`src/rtl/blackjack_pkg.sv`:
```
// Shared blackjack types: deck geometry, card owner tags, dealer FSM states
// and the card record, plus the index -> rank/suit mapping.
package blackjack_pkg;

  localparam int DECK_SIZE  = 52;
  localparam int RANKS      = 13;
  localparam int SUITS      = 4;
  localparam int CARD_IDX_W = 6;

  typedef enum logic {
    PLAYER = 1'b0,
    DEALER = 1'b1
  } owner_e;

  typedef enum logic [2:0] {
    IDLE,
    RNG_REQ,
    RNG_WAIT,
    PROBE,
    DELIVER
  } state_e;

  typedef struct packed {
    logic [5:0] index;
    logic [3:0] rank;
    logic [1:0] suit;
  } card_t;

  // Suit by threshold compare; rank is the offset within the suit, 1-based.
  function automatic card_t card_from_index(input logic [5:0] idx);
    card_t      c;
    logic [5:0] base;
    if (idx >= 6'(3 * RANKS)) begin
      c.suit = 2'd3;
      base   = 6'(3 * RANKS);
    end else if (idx >= 6'(2 * RANKS)) begin
      c.suit = 2'd2;
      base   = 6'(2 * RANKS);
    end else if (idx >= 6'(RANKS)) begin
      c.suit = 2'd1;
      base   = 6'(RANKS);
    end else begin
      c.suit = 2'd0;
      base   = 6'd0;
    end
    c.index = idx;
    c.rank  = 4'(idx - base) + 4'd1;
    return c;
  endfunction

endpackage

```
`src/rtl/deck_tracker.sv`:
```
// Dealt-card bitmap and undealt-card counter for one deck.
// A clear returns every card; a mark removes one undealt card.
module deck_tracker #(
  parameter int DECK_SIZE = 52,
  parameter int IDX_W     = 6,
  parameter int CNT_W     = 6
) (
  input  logic             clk,
  input  logic             resetN,
  input  logic             clear,
  input  logic             markValid,
  input  logic [IDX_W-1:0] markIndex,
  input  logic [IDX_W-1:0] queryIndex,
  output logic             queryDealt,
  output logic [CNT_W-1:0] cardsLeft
);

  logic [DECK_SIZE-1:0] mask_q, mask_d;
  logic [CNT_W-1:0]     count_q, count_d;

  always_comb begin
    mask_d  = mask_q;
    count_d = count_q;
    if (clear) begin
      mask_d  = '0;
      count_d = CNT_W'(DECK_SIZE);
    end else if (markValid && !mask_q[markIndex]) begin
      // Guarded so a repeated mark can never drive the counter below the mask.
      mask_d[markIndex] = 1'b1;
      count_d           = count_q - CNT_W'(1);
    end
  end

  always_ff @(posedge clk or negedge resetN) begin
    if (!resetN) begin
      mask_q  <= '0;
      count_q <= CNT_W'(DECK_SIZE);
    end else begin
      mask_q  <= mask_d;
      count_q <= count_d;
    end
  end

  assign queryDealt = mask_q[queryIndex];
  assign cardsLeft  = count_q;

endmodule

```
`src/rtl/card_dealer_arbiter.sv`:
```
// Round-robin card dealer for the player and dealer hands: pulses the shared
// RNG, folds its value into the deck, linear-probes to an undealt card.
module card_dealer_arbiter #(
  parameter int DECK_SIZE = 52,
  parameter int RNG_WIDTH = 6
) (
  input  logic                 clk,
  input  logic                 resetN,
  input  logic                 playerReq,
  input  logic                 dealerReq,
  input  logic                 shuffle,
  input  logic [RNG_WIDTH-1:0] rngValue,
  output logic                 rngRequest,
  output logic                 cardValid,
  output logic                 cardOwner,
  output logic                 deckEmpty,
  output logic [5:0]           cardIndex,
  output logic [3:0]           cardRank,
  output logic [1:0]           cardSuit,
  output logic [5:0]           cardsLeft
);

  import blackjack_pkg::*;

  state_e                state_q, state_d;
  owner_e                owner_q, owner_d;
  owner_e                last_owner_q, last_owner_d;
  owner_e                out_owner_q, out_owner_d;
  logic                  pending_q, pending_d;
  logic [CARD_IDX_W-1:0] probe_q, probe_d;
  logic                  rng_req_q, rng_req_d;
  logic                  valid_q, valid_d;
  logic                  empty_q, empty_d;
  card_t                 card_q, card_d;

  logic   deck_clear;
  logic   deck_mark;
  logic   probe_dealt;
  logic   any_req;
  owner_e grant;

  deck_tracker #(
    .DECK_SIZE (DECK_SIZE),
    .IDX_W     (CARD_IDX_W),
    .CNT_W     (6)
  ) u_deck (
    .clk        (clk),
    .resetN     (resetN),
    .clear      (deck_clear),
    .markValid  (deck_mark),
    .markIndex  (probe_q),
    .queryIndex (probe_q),
    .queryDealt (probe_dealt),
    .cardsLeft  (cardsLeft)
  );

  assign any_req = playerReq | dealerReq;

  // On a tie the side not served last goes first.
  always_comb begin
    if (playerReq && dealerReq) begin
      grant = (last_owner_q == DEALER) ? PLAYER : DEALER;
    end else if (dealerReq) begin
      grant = DEALER;
    end else begin
      grant = PLAYER;
    end
  end

  always_comb begin
    state_d      = state_q;
    owner_d      = owner_q;
    last_owner_d = last_owner_q;
    out_owner_d  = PLAYER;
    pending_d    = pending_q | shuffle;
    probe_d      = probe_q;
    rng_req_d    = 1'b0;
    valid_d      = 1'b0;
    empty_d      = 1'b0;
    card_d       = '0;
    deck_clear   = 1'b0;
    deck_mark    = 1'b0;
    unique case (state_q)
      IDLE: begin
        if (pending_q || shuffle) begin
          deck_clear = 1'b1;
          pending_d  = 1'b0;
        end else if (any_req && cardsLeft == '0) begin
          valid_d     = 1'b1;
          empty_d     = 1'b1;
          out_owner_d = grant;
        end else if (any_req) begin
          owner_d   = grant;
          rng_req_d = 1'b1;
          state_d   = RNG_REQ;
        end
      end
      RNG_REQ: state_d = RNG_WAIT;
      RNG_WAIT: begin
        // 2^RNG_WIDTH <= 2*DECK_SIZE, so a single subtraction lands in range.
        if (rngValue < RNG_WIDTH'(DECK_SIZE)) begin
          probe_d = CARD_IDX_W'(rngValue);
        end else begin
          probe_d = CARD_IDX_W'(rngValue - RNG_WIDTH'(DECK_SIZE));
        end
        state_d = PROBE;
      end
      PROBE: begin
        if (!probe_dealt) begin
          deck_mark    = 1'b1;
          valid_d      = 1'b1;
          out_owner_d  = owner_q;
          card_d       = card_from_index(probe_q);
          last_owner_d = owner_q;
          state_d      = DELIVER;
        end else if (probe_q == CARD_IDX_W'(DECK_SIZE - 1)) begin
          probe_d = '0;
        end else begin
          probe_d = probe_q + CARD_IDX_W'(1);
        end
      end
      DELIVER: state_d = IDLE;
      default: state_d = IDLE;
    endcase
  end

  always_ff @(posedge clk or negedge resetN) begin
    if (!resetN) begin
      state_q      <= IDLE;
      owner_q      <= PLAYER;
      last_owner_q <= DEALER;
      out_owner_q  <= PLAYER;
      pending_q    <= 1'b0;
      probe_q      <= '0;
      rng_req_q    <= 1'b0;
      valid_q      <= 1'b0;
      empty_q      <= 1'b0;
      card_q       <= '0;
    end else begin
      state_q      <= state_d;
      owner_q      <= owner_d;
      last_owner_q <= last_owner_d;
      out_owner_q  <= out_owner_d;
      pending_q    <= pending_d;
      probe_q      <= probe_d;
      rng_req_q    <= rng_req_d;
      valid_q      <= valid_d;
      empty_q      <= empty_d;
      card_q       <= card_d;
    end
  end

  assign rngRequest = rng_req_q;
  assign cardValid  = valid_q;
  assign cardOwner  = out_owner_q;
  assign deckEmpty  = empty_q;
  assign cardIndex  = card_q.index;
  assign cardRank   = card_q.rank;
  assign cardSuit   = card_q.suit;

endmodule

```
`config.mk`:
```
export PLATFORM = ihp-sg13g2
export DESIGN_NAME = card_dealer_arbiter
export DESIGN_NICKNAME = d
export VERILOG_FILES = /design/src/rtl/blackjack_pkg.sv /design/src/rtl/deck_tracker.sv /design/src/rtl/card_dealer_arbiter.sv
export SDC_FILE = /design/constraint.sdc
export NUM_CORES = 1
export LEC_CHECK = 0
export BUFFER_PORTS_ARGS = -buffer_cell sg13g2_buf_2
export CAP_MARGIN = 15
export CORE_MARGIN = 20
export CORE_UTILIZATION = 55
export DETAILED_ROUTE_END_ITERATION = 12
export GPL_ROUTABILITY_DRIVEN = 1
export PLACE_DENSITY = 0.78
export REMOVE_ABC_BUFFERS = 1
export SLEW_MARGIN = 20
export SYNTH_ARGS = -nofsm -noshare
export SYNTH_HDL_FRONTEND = slang
export SYNTH_SLANG_ARGS = --single-unit
```
`constraint.sdc`:
```
create_clock -name clk -period 1.6 [get_ports clk]
set_clock_uncertainty 0.15 [all_clocks]
set_input_delay 0.16 -clock clk [delete_from_list [all_inputs] [get_ports clk]]
set_output_delay 0.16 -clock clk [all_outputs]
set_load 0.02 [all_outputs]
```
## Word-level counts from Yosys, hierarchy flattened

Index checks and enable logic that the tools add are counted.

- Bits in registers: 86
- Input port bits: 11
- Output and inout bits: 22
- Word-level logic and storage cells: 102

- Add/subtract/negate cells: 5
- Order comparisons: 6
- Eq/ne operators: 9
- Multiplexer cells: 48
- Bitwise logic cells: 6
- Reduce and logical (&&, ||, !) cells: 14

Operator list:

| cell | count |
|---|---|
| 2-to-1 mux 52 bit | 2 |
| OR 52 bit | 1 |
| 2-to-1 mux 6 bit | 5 |
| 2-to-1 mux 12 bit | 2 |
| 2-to-1 mux 1 bit | 22 |
| 2-to-1 mux 4 bit | 5 |
| 2-to-1 mux 3 bit | 4 |
| case mux 3 bit (4 select lines) | 1 |
| case mux 6 bit (2 select lines) | 1 |
| != test 2 bit, second input constant | 5 |
| AND reduction 4 bit | 2 |
| less-than comparator 6 x 7 -> 1 bit, second input constant | 1 |
| adder 6 x 1 -> 6 bit, second input constant | 1 |
| binary-select mux 1 bit (select 6 bit) | 1 |
| demux 1 bit (select 6 bit) | 1 |
| equality test 3 x 2 -> 1 bit, second input constant | 2 |
| equality test 6 bit, second input constant | 1 |
| >= comparator 6 x 1 -> 1 bit, second input constant | 1 |
| >= comparator 6 x 4 -> 1 bit, second input constant | 1 |
| >= comparator 6 x 5 -> 1 bit, second input constant | 1 |
| >= comparator 6 bit, second input constant | 1 |
| logical NOT 6 bit | 1 |
| less-than comparator 6 bit, second input constant | 1 |
| subtractor 6 x 1 -> 6 bit, second input constant | 1 |
| other kinds (14) | 24 |

## Depth between registers and ports, before layout

Gate-level depths: netlist of the first run.

- Word-level depth: 10
- Depth in mapped cells: 11
- Gate-level depth less buffers: 7

## Hierarchy

A second synthesis of the first run with hierarchy kept.

- Cells, all modules: 609
- Area, all modules: 9795.2 µm²

Modules (own cells, without submodules):

| module | instances | cells an instance | area an instance (µm²) | seq. area each (µm²) |
|---|---|---|---|---|
| deck_tracker | 1 | 416 | 6723.8 | 2841.4 |
| card_dealer_arbiter | 1 | 193 | 3071.4 | 1371.7 |

## Worst setup path after synthesis of the first run

OpenSTA, ideal clock, no wires.

- Kind: reg-to-reg
- From: register probe_q[0]
- To: register u_deck.count_q[4], in the netlist u_deck.cardsLeft[4]
- Setup time: 0.122 ns
- Arrival: 1.304 ns
- Data required time: 1.328 ns
- Path slack: 0.024 ns
- Stages on the path, launching flop included: 10
- Path buffers: 3
- Clock period less this slack: 1.576 ns
- Cell sequence: dfrbpq_1 buf_8 buf_16 mux4_1 nor2_2 nor4_1 nor4_2 buf_8 and4_1 mux2_1

- Cells in the longest elaborated chain, start to end: 6
- Elaborated cells between the ends (all ways): 7
- Those cells by class: 4 x mux; 3 x reduce/logical

Ends and longest elaborated chain:

| item | line | RTL |
|---|---|---|
| start: declaration | card_dealer_arbiter.sv:30 | `logic [CARD_IDX_W-1:0] probe_q, probe_d;` |
| start signal: assignment | card_dealer_arbiter.sv:145 | `probe_q <= probe_d;` |
| binary-select mux 1 bit (select 6 bit) * | deck_tracker.sv:27, deck_tracker.sv:44 |  |
| 2-to-1 mux 1 bit (implied by the code) * | deck_tracker.sv:27, deck_tracker.sv:44 |  |
| 2-to-1 mux 1 bit | card_dealer_arbiter.sv:109 | `if (!probe_dealt) begin` |
| 2-to-1 mux 1 bit | card_dealer_arbiter.sv:83 | `unique case (state_q)` |
| logical AND 1 bit * | deck_tracker.sv:27 | `end else if (markValid && !mask_q[markIndex]) begin` |
| nonzero test 2 bit (no source line) * | - |  |
| end signal: assignment | deck_tracker.sv:37 | `count_q <= CNT_W'(DECK_SIZE);` |
| end signal: assignment | deck_tracker.sv:40 | `count_q <= count_d;` |
| end: declaration | deck_tracker.sv:19 | `logic [CNT_W-1:0] count_q, count_d;` |

Every way passes the cells marked *; elsewhere a longest branch is shown, timed or not. The select of a mux whose other input is x is not followed.
A chain may end at the register's enable or synchronous reset.

## Worst setup path after layout of the first run

- From: register probe_q[0]
- To: register u_deck.mask_q[48]

- Cells in the longest elaborated chain, start to end: 7
- Elaborated cells between the ends (all ways): 15
- Those cells by class: 2 x order compare; 8 x mux; 1 x bitwise; 4 x reduce/logical

Ends and longest elaborated chain:

| item | line | RTL |
|---|---|---|
| less-than comparator 6 x 7 -> 1 bit (implied by the code) / >= comparator 6 x 1 -> 1 bit (equally long branches) | deck_tracker.sv:29 | `mask_d[markIndex] = 1'b1;` |
| logical AND 1 bit (implied by the code) | deck_tracker.sv:29 |  |
| 2-to-1 mux 1 bit (implied by the code) | deck_tracker.sv:29 |  |
| demux 1 bit (select 6 bit) | deck_tracker.sv:29 |  |
| OR 52 bit (no source line) | - |  |
| 2-to-1 mux 52 bit | deck_tracker.sv:27 |  |
| 2-to-1 mux 52 bit | deck_tracker.sv:24 | `if (clear) begin` |
| end signal: assignment | deck_tracker.sv:39 | `mask_q <= mask_d;` |
| end: declaration | deck_tracker.sv:18 | `logic [DECK_SIZE-1:0] mask_q, mask_d;` |

Several ways; a longest one is shown, not always the timed one. The select of a mux whose other input is x is not followed.

==> results of run 1 <==
[cell type report]
type,count,area (sq um)
repair buffers,198,2313
clock inverters,10,54.43
fillers,664,4665
flip-flops and latches,86,4218
multi-input cells,363,3906
inverters,69,377.4
clock buffers,17,391.9
[through the flow]
| step | cells | hold WS [ns] | setup WS [ns] | util, % | instance area (sq um) |
|---|---|---|---|---|---|
| after CTS | 739 | 0.01354 | -0.1169 | 69.82 | 11120 |
| final | 743 | 0.03190 | -0.1969 | 70.71 | 11260 |
| after global routing | 743 | 0.03424 | -0.2620 | 70.71 | 11260 |
| after global placement | 687 | 0.1275 | -0.2641 | 62.49 | 9952 |
| after floorplan | 518 | 0.1070 | -2.428 | - | 8357 |
| after detailed placement | 687 | 0.1330 | -0.3397 | 62.49 | 9952 |
[worst max-delay path by stage]
stage | from | endpoint | slack [ns]
finish | probe_q[0]$_DFFE_PN0P_ | u_deck.mask_q[48]$_DFFE_PN0P_ | -0.20
global route | probe_q[0]$_DFFE_PN0P_ | u_deck.mask_q[48]$_DFFE_PN0P_ | -0.26
global placement | probe_q[0]$_DFFE_PN0P_ | u_deck.mask_q[38]$_DFFE_PN0P_ | -0.26
floorplan | probe_q[0]$_DFFE_PN0P_ | cardIndex[5]$_DFF_PN0_ | -2.43
detailed placement | probe_q[0]$_DFFE_PN0P_ | u_deck.mask_q[9]$_DFFE_PN0P_ | -0.34
CTS | probe_q[0]$_DFFE_PN0P_ | u_deck.cardsLeft[4]$_DFFE_PN1P_ | -0.12
[what timing repair did]
action	CTS	global route
pin swaps	82	18
setup buffers	18	5
endpoints found under the setup margin	82	82
endpoints found under the hold margin	11	0
resized for setup	57	17
hold buffers	9	0
[registers in the layout, summed over array words and instances, names as in the netlist, 2 cells and up]
name / flops
cardIndex: 6
cardSuit: 2
probe_q: 6
u_deck.mask_q: 52
u_deck.cardsLeft: 6
cardRank: 4
state_q: 3
[cells by family (layout without fill, tap and decap cells)]
| group | count (synthesis) | count (layout) | share of synthesized area (%) |
|---|---|---|---|
| simple gates | 215 | 215 | 21.40 |
| buf+inv | 117 | 294 | 11.35 |
| flops | 86 | 86 | 46.80 |
| xor+xnor | 1 | 1 | 0.1612 |
| compound gates | 121 | 121 | 13.28 |
| mux | 26 | 26 | 7.014 |
[cell usage in the layout, fill, tap and decap left out]
master,instances
nor4_2,6
nand2b_1,10
o21ai_1,32
buf_4,5
nor3_1,4
nand3b_1,1
nand2_1,28
a21oi_1,58
nand4_1,33
nor2b_1,9
dfrbpq_1,83
dfrbpq_2,3
buf_1,107
inv_1,78
a221oi_1,6
nand2b_2,1
a22oi_1,7
or2_1,4
inv_2,1
xnor2_1,1
and4_1,2
or3_1,1
nor2_1,46
and2_1,10
mux2_1,18
a21oi_2,5
buf_16,8
a21o_1,13
nor2_2,17
and3_1,2
buf_8,39
dlygate4sd3_1,9
nand3_1,31
buf_2,47
nor3_2,1
nor2b_2,3
nand2_2,6
mux4_1,8
[metal layers]
layer | up-vias | part of all wire [%] | wire length [um]
Metal1 | 2351 | - | -
Metal2 | 2294 | 51 | 9996
Metal3 | 267 | 41 | 7914
Metal4 | 8 | 7.6 | 1469
Metal5 | - | 0.24 | 46
[worst max-delay path, cell delays in order, from the launching register on]
cell	delay, ns
dfrbpq_2	0.21
buf_8	0.10
buf_16	0.08
buf_1	0.09
mux4_1	0.24
a221oi_1	0.17
buf_4	0.18
buf_16	0.09
buf_8	0.07
nand4_1	0.17
a21oi_1	0.12
[power breakdown]
group	total (mW)	internal (mW)	switching, mW
logic	4.75	2.35	2.41
clock network	1.35	0.774	0.581
registers	3.78	3.58	0.200
total	9.89	6.71	3.19
==> qor.csv, run 1 <==
metric;value;unit
Starting Density;56.53;%
post-synth cell types;36;
hpwl dp;13.85;mm
post-route ant nets;0;
worst hold path type;in2reg;
Die Span Y;167.9;um
R2R depth;10;
Area contributors post-synth;dfrbpq_1 47%, a21oi_1 6.2%, nor2_1 4.9%;
r2r startpoint;probe_q[0]$_DFFE_PN0P_;
GRT overflow;0;
Clock Tree Buf Depth;2;
Netlist Area Pre-Place;0.009003;sq mm
CTS tree;done;
worst vdd rail ir drop;16.90;mV
worst skew pair latency;0.35;ns
synth warn;1;
P&R area growth vs syn;25.09;%
share of cells above drive strength 1;19.11;%
DR vias;4920;
final wirelength;19.43;mm
Critical Path RT;1.67;ns
minimum clock period;1.797;ns
Tot Pwr;9.892;mW
endpoints failing hold;0;
first-pass GRT wire length;30.35;mm
initial antenna violation count;0;
#FFs+latches synth;86;
Max Cap Viol;0;
fmax;556.5;MHz
Hold Path End;probe_q[0]$_DFFE_PN0P_;
Worst Path Max Fanout;7;
worst reg2reg setup slack;-0.20;ns
vias in the first global route;4688;
Synth Flop Type;dfrbpq_1;
critical path capture point type;flop;
first-pass detailed-route iteration total;5;
largest net degree at the start of global routing;17;
Rows;33;
DR vias/cell;6.622;
Ant. Diodes;0;
Syn Area/Cell;15.91;sq um
Worst setup SP type;flop;
worst setup path class;reg2reg;
Pleak;384.3;nW
fin crit share;112.3;%
Port Buffer Count;32;
Synth top area share;46.80;%
pins over their fanout limit;1;
Metal4 Resource Use GR;0.1617;%
Cells after Synth;566;
Final setup viols;82;
Worst-path clk slew;0.04;ns
status;complete, but fails checks;
worst rel slew slack;85.12;%
Hold Crit Depth;4;
CTS root buffer;buf_4;
Pwr Density;878.4;mW/mm^2
Die Span X;167.9;um
register area share after synthesis;46.80;%
Worst-Margin Slew;0.3731;ns
Metal2 GRT Util;24.83;%
well-tap cell count;0;
overall routing resource usage;9.266;%
Avg WL per Cell;26.14;um
violated checks;max-fanout violations, negative setup slack;
Metal3 Resource Use GR;13.48;%
gr busiest metal;Metal2;
CTS Buf Count;17;
Worst R2R End;u_deck.mask_q[48]$_DFFE_PN0P_;
RSZ-0062 raised after global routing;true;
Starting DRT DRC Count;346;
H-tree Lvls;4;
total die area;0.02820;sq mm
clock tree sinks;86;
final worst slack;-0.1969;ns
Post-Route Setup TNS;-9.717;ns
critical path arrival;1.86;ns
net total in the final layout;746;
top-count cell post-synth;dfrbpq_1;
leading area contributor after synthesis;dfrbpq_1;
routability cong.;0.4763;
Worst Hold Launch;rngValue[0];
drc violations;0;
Final Slew Violations;0;
# IOs;33;
core area;0.01593;sq mm
commonest cells in the netlist;86 x dfrbpq_1, 69 x inv_1, 62 x a21oi_1;
(Power assumes the default switching activity.)
==> inputs of run 2 (changes only) <==
CORE_UTILIZATION = 63   (was 55)
PLACE_DENSITY = 0.85   (was 0.78)
clock period = 2.3 ns   (was 1.6 ns; I/O delays follow)
==> run 2 against run 1 <==
  * Count of clock-buffer cells in the layout is the same
  * Sequential share of layout area rose by 5.6 points
  * Largest power group is now sequential cells
  * Hold slack gained 0.035 ns
  * The run ends with max-fanout violations unresolved
==> qor.csv, run 2 (synthesized netlist as in run 1, its figures left out) <==
metric;value;unit
Critical Path RT;2.35;ns
hpwl dp;12.94;mm
# IOs;33;
Worst-path clk slew;0.03;ns
slowest stage delay, CP;0.30;ns
Hold Crit Depth;4;
core area;0.01350;sq mm
gr busiest metal;Metal2;
Pwr Density;600.2;mW/mm^2
worst rel slew slack;83.45;%
initial antenna violation count;0;
CTS Buf Count;17;
most frequent cells in the layout;86 x dfrbpq_1, 79 x inv_1, 69 x buf_1;
H-tree Lvls;4;
critical path capture point type;flop;
CTS root buffer;buf_4;
overall routing resource usage;9.218;%
clock tree sinks;86;
max FFs per register;52;
worst vdd rail ir drop;9.244;mV
Starting Density;66.69;%
Final Slew Violations;0;
net total in the final layout;667;
first-pass GRT wire length;27.68;mm
Port Buffer Count;32;
fmax;464.0;MHz
DR vias;4547;
GRT overflow;0;
CP cell instances;buf_2 > buf_1 > mux4_1 > nand4_1 > nand2b_1 > nor4_2 > buf_2 > buf_1 > nand3_1 > a21oi_1;
Worst setup SP type;flop;
Die Span X;159.5;um
Max Cap Viol;0;
Slowest cell on crit path;nor4_2;
Worst Path Max Fanout;8;
final wirelength;17.23;mm
critical path depth;10;
worst setup path class;reg2reg;
Worst Path Buf+Inv;4;
footprint of the multi-input gates;0.003769;sq mm
Worst-Margin Slew;0.4150;ns
routability cong.;0.5049;
Hold Slack;0.06693;ns
CTS tree;done;
FILL cells;585;
share of cells above drive strength 1;11.30;%
Ant. Diodes;0;
Clock Tree Buf Depth;2;
endpoints failing hold;0;
Pleak;291.3;nW
Tot Pwr;5.878;mW
Metal2 GRT Util;23.53;%
worst skew pair latency;0.33;ns
post-route ant nets;0;
fin crit share;93.70;%
Rows;30;
RSZ-0062 raised after global routing;false;
Final setup viols;0;
largest net degree at the start of global routing;17;
most flop-heavy register;u_deck.mask_q;
minimum clock period;2.155;ns
critical path arrival;2.21;ns
commonest non-fill, non-tap cell in the layout;dfrbpq_1;
Avg WL per Cell;25.95;um
total die area;0.02545;sq mm
first-pass detailed-route iteration total;4;
Metal3 Resource Use GR;14.10;%
pins over their fanout limit;1;
violated checks;max-fanout violations;
postcts setup bufs;0;
Die Span Y;159.5;um
Starting DRT DRC Count;364;
FF+latch area;0.004213;sq mm
Crit path max-delay family;buffers and inverters;
status;complete, but fails checks;
vias in the first global route;4383;
P&R area growth vs syn;8.787;%
worst hold path type;in2reg;
drc violations;0;
Metal4 Resource Use GR;0.3723;%
well-tap cell count;0;
Design Area, Final;0.009794;sq mm
DR vias/cell;6.848;
R2R depth;10;
placed cell area;0.009266;sq mm
[run 2: routing by layer]
layer,routed length [um],vias up
Metal1,-,2191
Metal2,8461,2087
Metal3,7468,264
Metal4,1272,5
Metal5,26,-
[run 2: repair_timing]
action / 4_1_cts / 5_1_grt
gates resized for setup: 0 / 0
endpoints found under the hold margin: 7 / 1
setup endpoints to repair: 0 / 0
hold buffers: 4 / 1
[run 2: worst paths after layout]
check | slack, ns | end | from
min | 0.07 | probe_q[5]$_DFFE_PN0P_ | rngValue[5]
max | 0.14 | u_deck.mask_q[8]$_DFFE_PN0P_ | probe_q[0]$_DFFE_PN0P_
max reg2reg | 0.14 | u_deck.mask_q[8]$_DFFE_PN0P_ | probe_q[0]$_DFFE_PN0P_
max in group asynchronous | 0.93 | u_deck.mask_q[7]$_DFFE_PN0P_ | resetN
min reg2reg | 0.14 | u_deck.mask_q[48]$_DFFE_PN0P_ | u_deck.mask_q[48]$_DFFE_PN0P_
min in group asynchronous | 0.33 | u_deck.mask_q[43]$_DFFE_PN0P_ | resetN
[run 2: per-stage QoR]
| step | utilization [%] | std cells | worst slack (ns) | TNS [ns] |
|---|---|---|---|---|
| 5_1_grt | 72.55 | 664 | 0.03444 | 0 |
| 6_report | 72.55 | 664 | 0.1448 | 0 |
| 4_1_cts | 72.43 | 663 | 0.1919 | 0 |
| 2_1_floorplan | - | 518 | -1.728 | -122.81 |
| 3_5_place_dp | 68.64 | 632 | 0.2092 | 0 |
| 3_3_place_gp | 68.64 | 632 | 0.3111 | 0 |
[run 2: worst register-to-register path, stage delays in order (launching register included)]
cell and delay [ns]:
dfrbpq_1 0.18, buf_2 0.17, buf_1 0.15, mux4_1 0.25, nand4_1 0.08, nand2b_1 0.08
nor4_2 0.30, buf_2 0.22, buf_1 0.19, nand3_1 0.14, a21oi_1 0.12
[run 2: area by class of cell]
cell class | instances | share of cell area, %
clock buffers | 17 | 4.001
clock inverters | 10 | 0.5558
inverters | 69 | 3.835
multi-input cells | 363 | 38.48
flip-flops and latches | 86 | 43.02
repair buffers | 119 | 10.11
[run 2: where the power goes]
group,switching [mW],total (mW),internal [mW]
combinational,1.41,2.32,0.916
sequential,0.134,2.62,2.49
clock,0.398,0.935,0.537
total,1.94,5.88,3.94
==> inputs of run 3 (changes only) <==
RECOVER_POWER = 100   (was default)
==> run 3 against run 2 <==
  * The run still ends with max-fanout violations unresolved
  * Fmax down 1.9%
  * Global-route usage stayed put
  * Sequential share of layout area increased by 0.26 points
  * Flip-flop and latch count unchanged
  * Setup slack worse by 0.041 ns
  * Sequential power barely moved
  * Critical path depth did not move
  * Die area is the same
  * Cell count unchanged
  * Hold slack improved by 0.0025 ns
  * Count of clock-buffer cells in the layout unchanged
  * Largest power group unchanged
==> qor.csv, run 3 (synthesized netlist as in run 1, its figures left out) <==
metric;value;unit
drc violations;0;
post-route ant nets;0;
endpoints failing hold;0;
Hold Slack;0.06946;ns
Final Slew Violations;0;
Ant. Diodes;0;
core area;0.01350;sq mm
hpwl dp;12.94;mm
CTS tree;done;
clock tree sinks;86;
worst skew pair latency;0.34;ns
placed cell area;0.009266;sq mm
CTS Buf Count;17;
r2r startpoint;probe_q[0]$_DFFE_PN0P_;
Worst-path clk slew;0.03;ns
worst setup path class;reg2reg;
critical path arrival;2.25;ns
initial antenna violation count;0;
most flop-heavy register;u_deck.mask_q;
DR vias/cell;6.890;
max FFs per register;52;
R2R depth;10;
Final setup viols;0;
Starting Density;66.69;%
DR vias;4575;
share of cells above drive strength 1;6.777;%
CTS root buffer;buf_4;
well-tap cell count;0;
first-pass GRT wire length;27.68;mm
fmax;455.3;MHz
first-pass detailed-route iteration total;4;
worst vdd rail ir drop;10.63;mV
P&R area growth vs syn;8.142;%
RSZ-0062 raised after global routing;false;
overall routing resource usage;9.218;%
H-tree Lvls;4;
Critical Path RT;2.35;ns
# IOs;33;
Worst R2R End;u_deck.mask_q[8]$_DFFE_PN0P_;
Max Cap Viol;0;
Design Area, Final;0.009736;sq mm
Clock Tree Buf Depth;2;
Worst setup SP type;flop;
Worst Path Max Fanout;8;
worst reg2reg setup slack;0.10;ns
Avg WL per Cell;25.93;um
commonest non-fill, non-tap cell in the layout;buf_1;
routability cong.;0.5049;
worst hold path type;in2reg;
minimum clock period;2.196;ns
Pwr Density;600.0;mW/mm^2
most frequent cells in the layout;98 x buf_1, 86 x dfrbpq_1, 79 x inv_1;
number of gates resized after cts;0;
Starting DRT DRC Count;361;
Die Span X;159.5;um
Rows;30;
largest net degree at the start of global routing;17;
postcts setup bufs;0;
status;complete, but fails checks;
final wirelength;17.22;mm
violated checks;max-fanout violations;
critical path capture point type;flop;
GRT overflow;0;
Die Span Y;159.5;um
vias in the first global route;4383;
Hold Crit Depth;4;
Worst-Margin Slew;0.4195;ns
worst rel slew slack;83.27;%
Tot Pwr;5.842;mW
Worst Hold Launch;rngValue[5];
net total in the final layout;667;
fin crit share;95.48;%
Hold Path End;probe_q[5]$_DFFE_PN0P_;
total die area;0.02545;sq mm
Pleak;291.2;nW
pins over their fanout limit;1;
Port Buffer Count;32;
run 3: area by class of cell:
cell class	count	area, sq um
multi-input combinational	363	3763
sequential	86	4213
clock buffer	17	391.9
inverter	69	375.6
fill	596	3763
timing repair buffer	119	938.0
clock inverter	10	54.43
run 3: stage by stage:
step           instances  setup TNS [ns]  setup slack [ns]  util (%)
5_1_grt              664               0           0.01782     72.12
4_1_cts              663               0            0.1919     72.43
3_5_place_dp         632               0            0.2092     68.64
3_3_place_gp         632               0            0.3111     68.64
6_report             664               0            0.1039     72.12
2_1_floorplan        518         -122.81            -1.728         -
run 3: report_power, final:
| part | internal, mW | switching [mW] | total [mW] |
|---|---|---|---|
| combinational | 0.884 | 1.40 | 2.28 |
| sequential | 2.49 | 0.134 | 2.62 |
| clock | 0.538 | 0.399 | 0.937 |
run 3: timing repair:
| item | in CTS | in global routing |
|---|---|---|
| endpoints found under the setup margin | 0 | 0 |
| endpoints found under the hold margin | 7 | 1 |
| hold buffers | 4 | 1 |
run 3: worst max-delay path: stages (launching register included):
cell,delay (ns)
dfrbpq_1,0.18
buf_2,0.17
buf_1,0.15
mux4_1,0.25
nand4_1,0.08
nand2b_1,0.08
nor4_2,0.30
buf_1,0.25
buf_1,0.20
nand3_1,0.14
a21oi_1,0.11
run 3: worst max path at each step:
| stage | start | end | slack (ns) | cells past startpoint |
|---|---|---|---|---|
| 6_report | probe_q[0]$_DFFE_PN0P_ | u_deck.mask_q[8]$_DFFE_PN0P_ | 0.10 | 10 |
| 5_1_grt | probe_q[0]$_DFFE_PN0P_ | u_deck.mask_q[38]$_DFFE_PN0P_ | 0.02 | 10 |
| 4_1_cts | probe_q[0]$_DFFE_PN0P_ | u_deck.mask_q[8]$_DFFE_PN0P_ | 0.19 | 10 |
| 3_5_place_dp | probe_q[0]$_DFFE_PN0P_ | u_deck.mask_q[8]$_DFFE_PN0P_ | 0.21 | 10 |
| 3_3_place_gp | probe_q[0]$_DFFE_PN0P_ | u_deck.mask_q[2]$_DFFE_PN0P_ | 0.31 | 10 |
| 2_1_floorplan | probe_q[0]$_DFFE_PN0P_ | cardIndex[5]$_DFF_PN0_ | -1.73 | 7 |
run 3: per-layer routing:
metal	vias up	GRT usage, %	wire (um)
Metal1	2192	-	-
Metal2	2141	23.53	8549
Metal3	237	14.10	7460
Metal4	5	0.3723	1194
Metal5	-	0	11
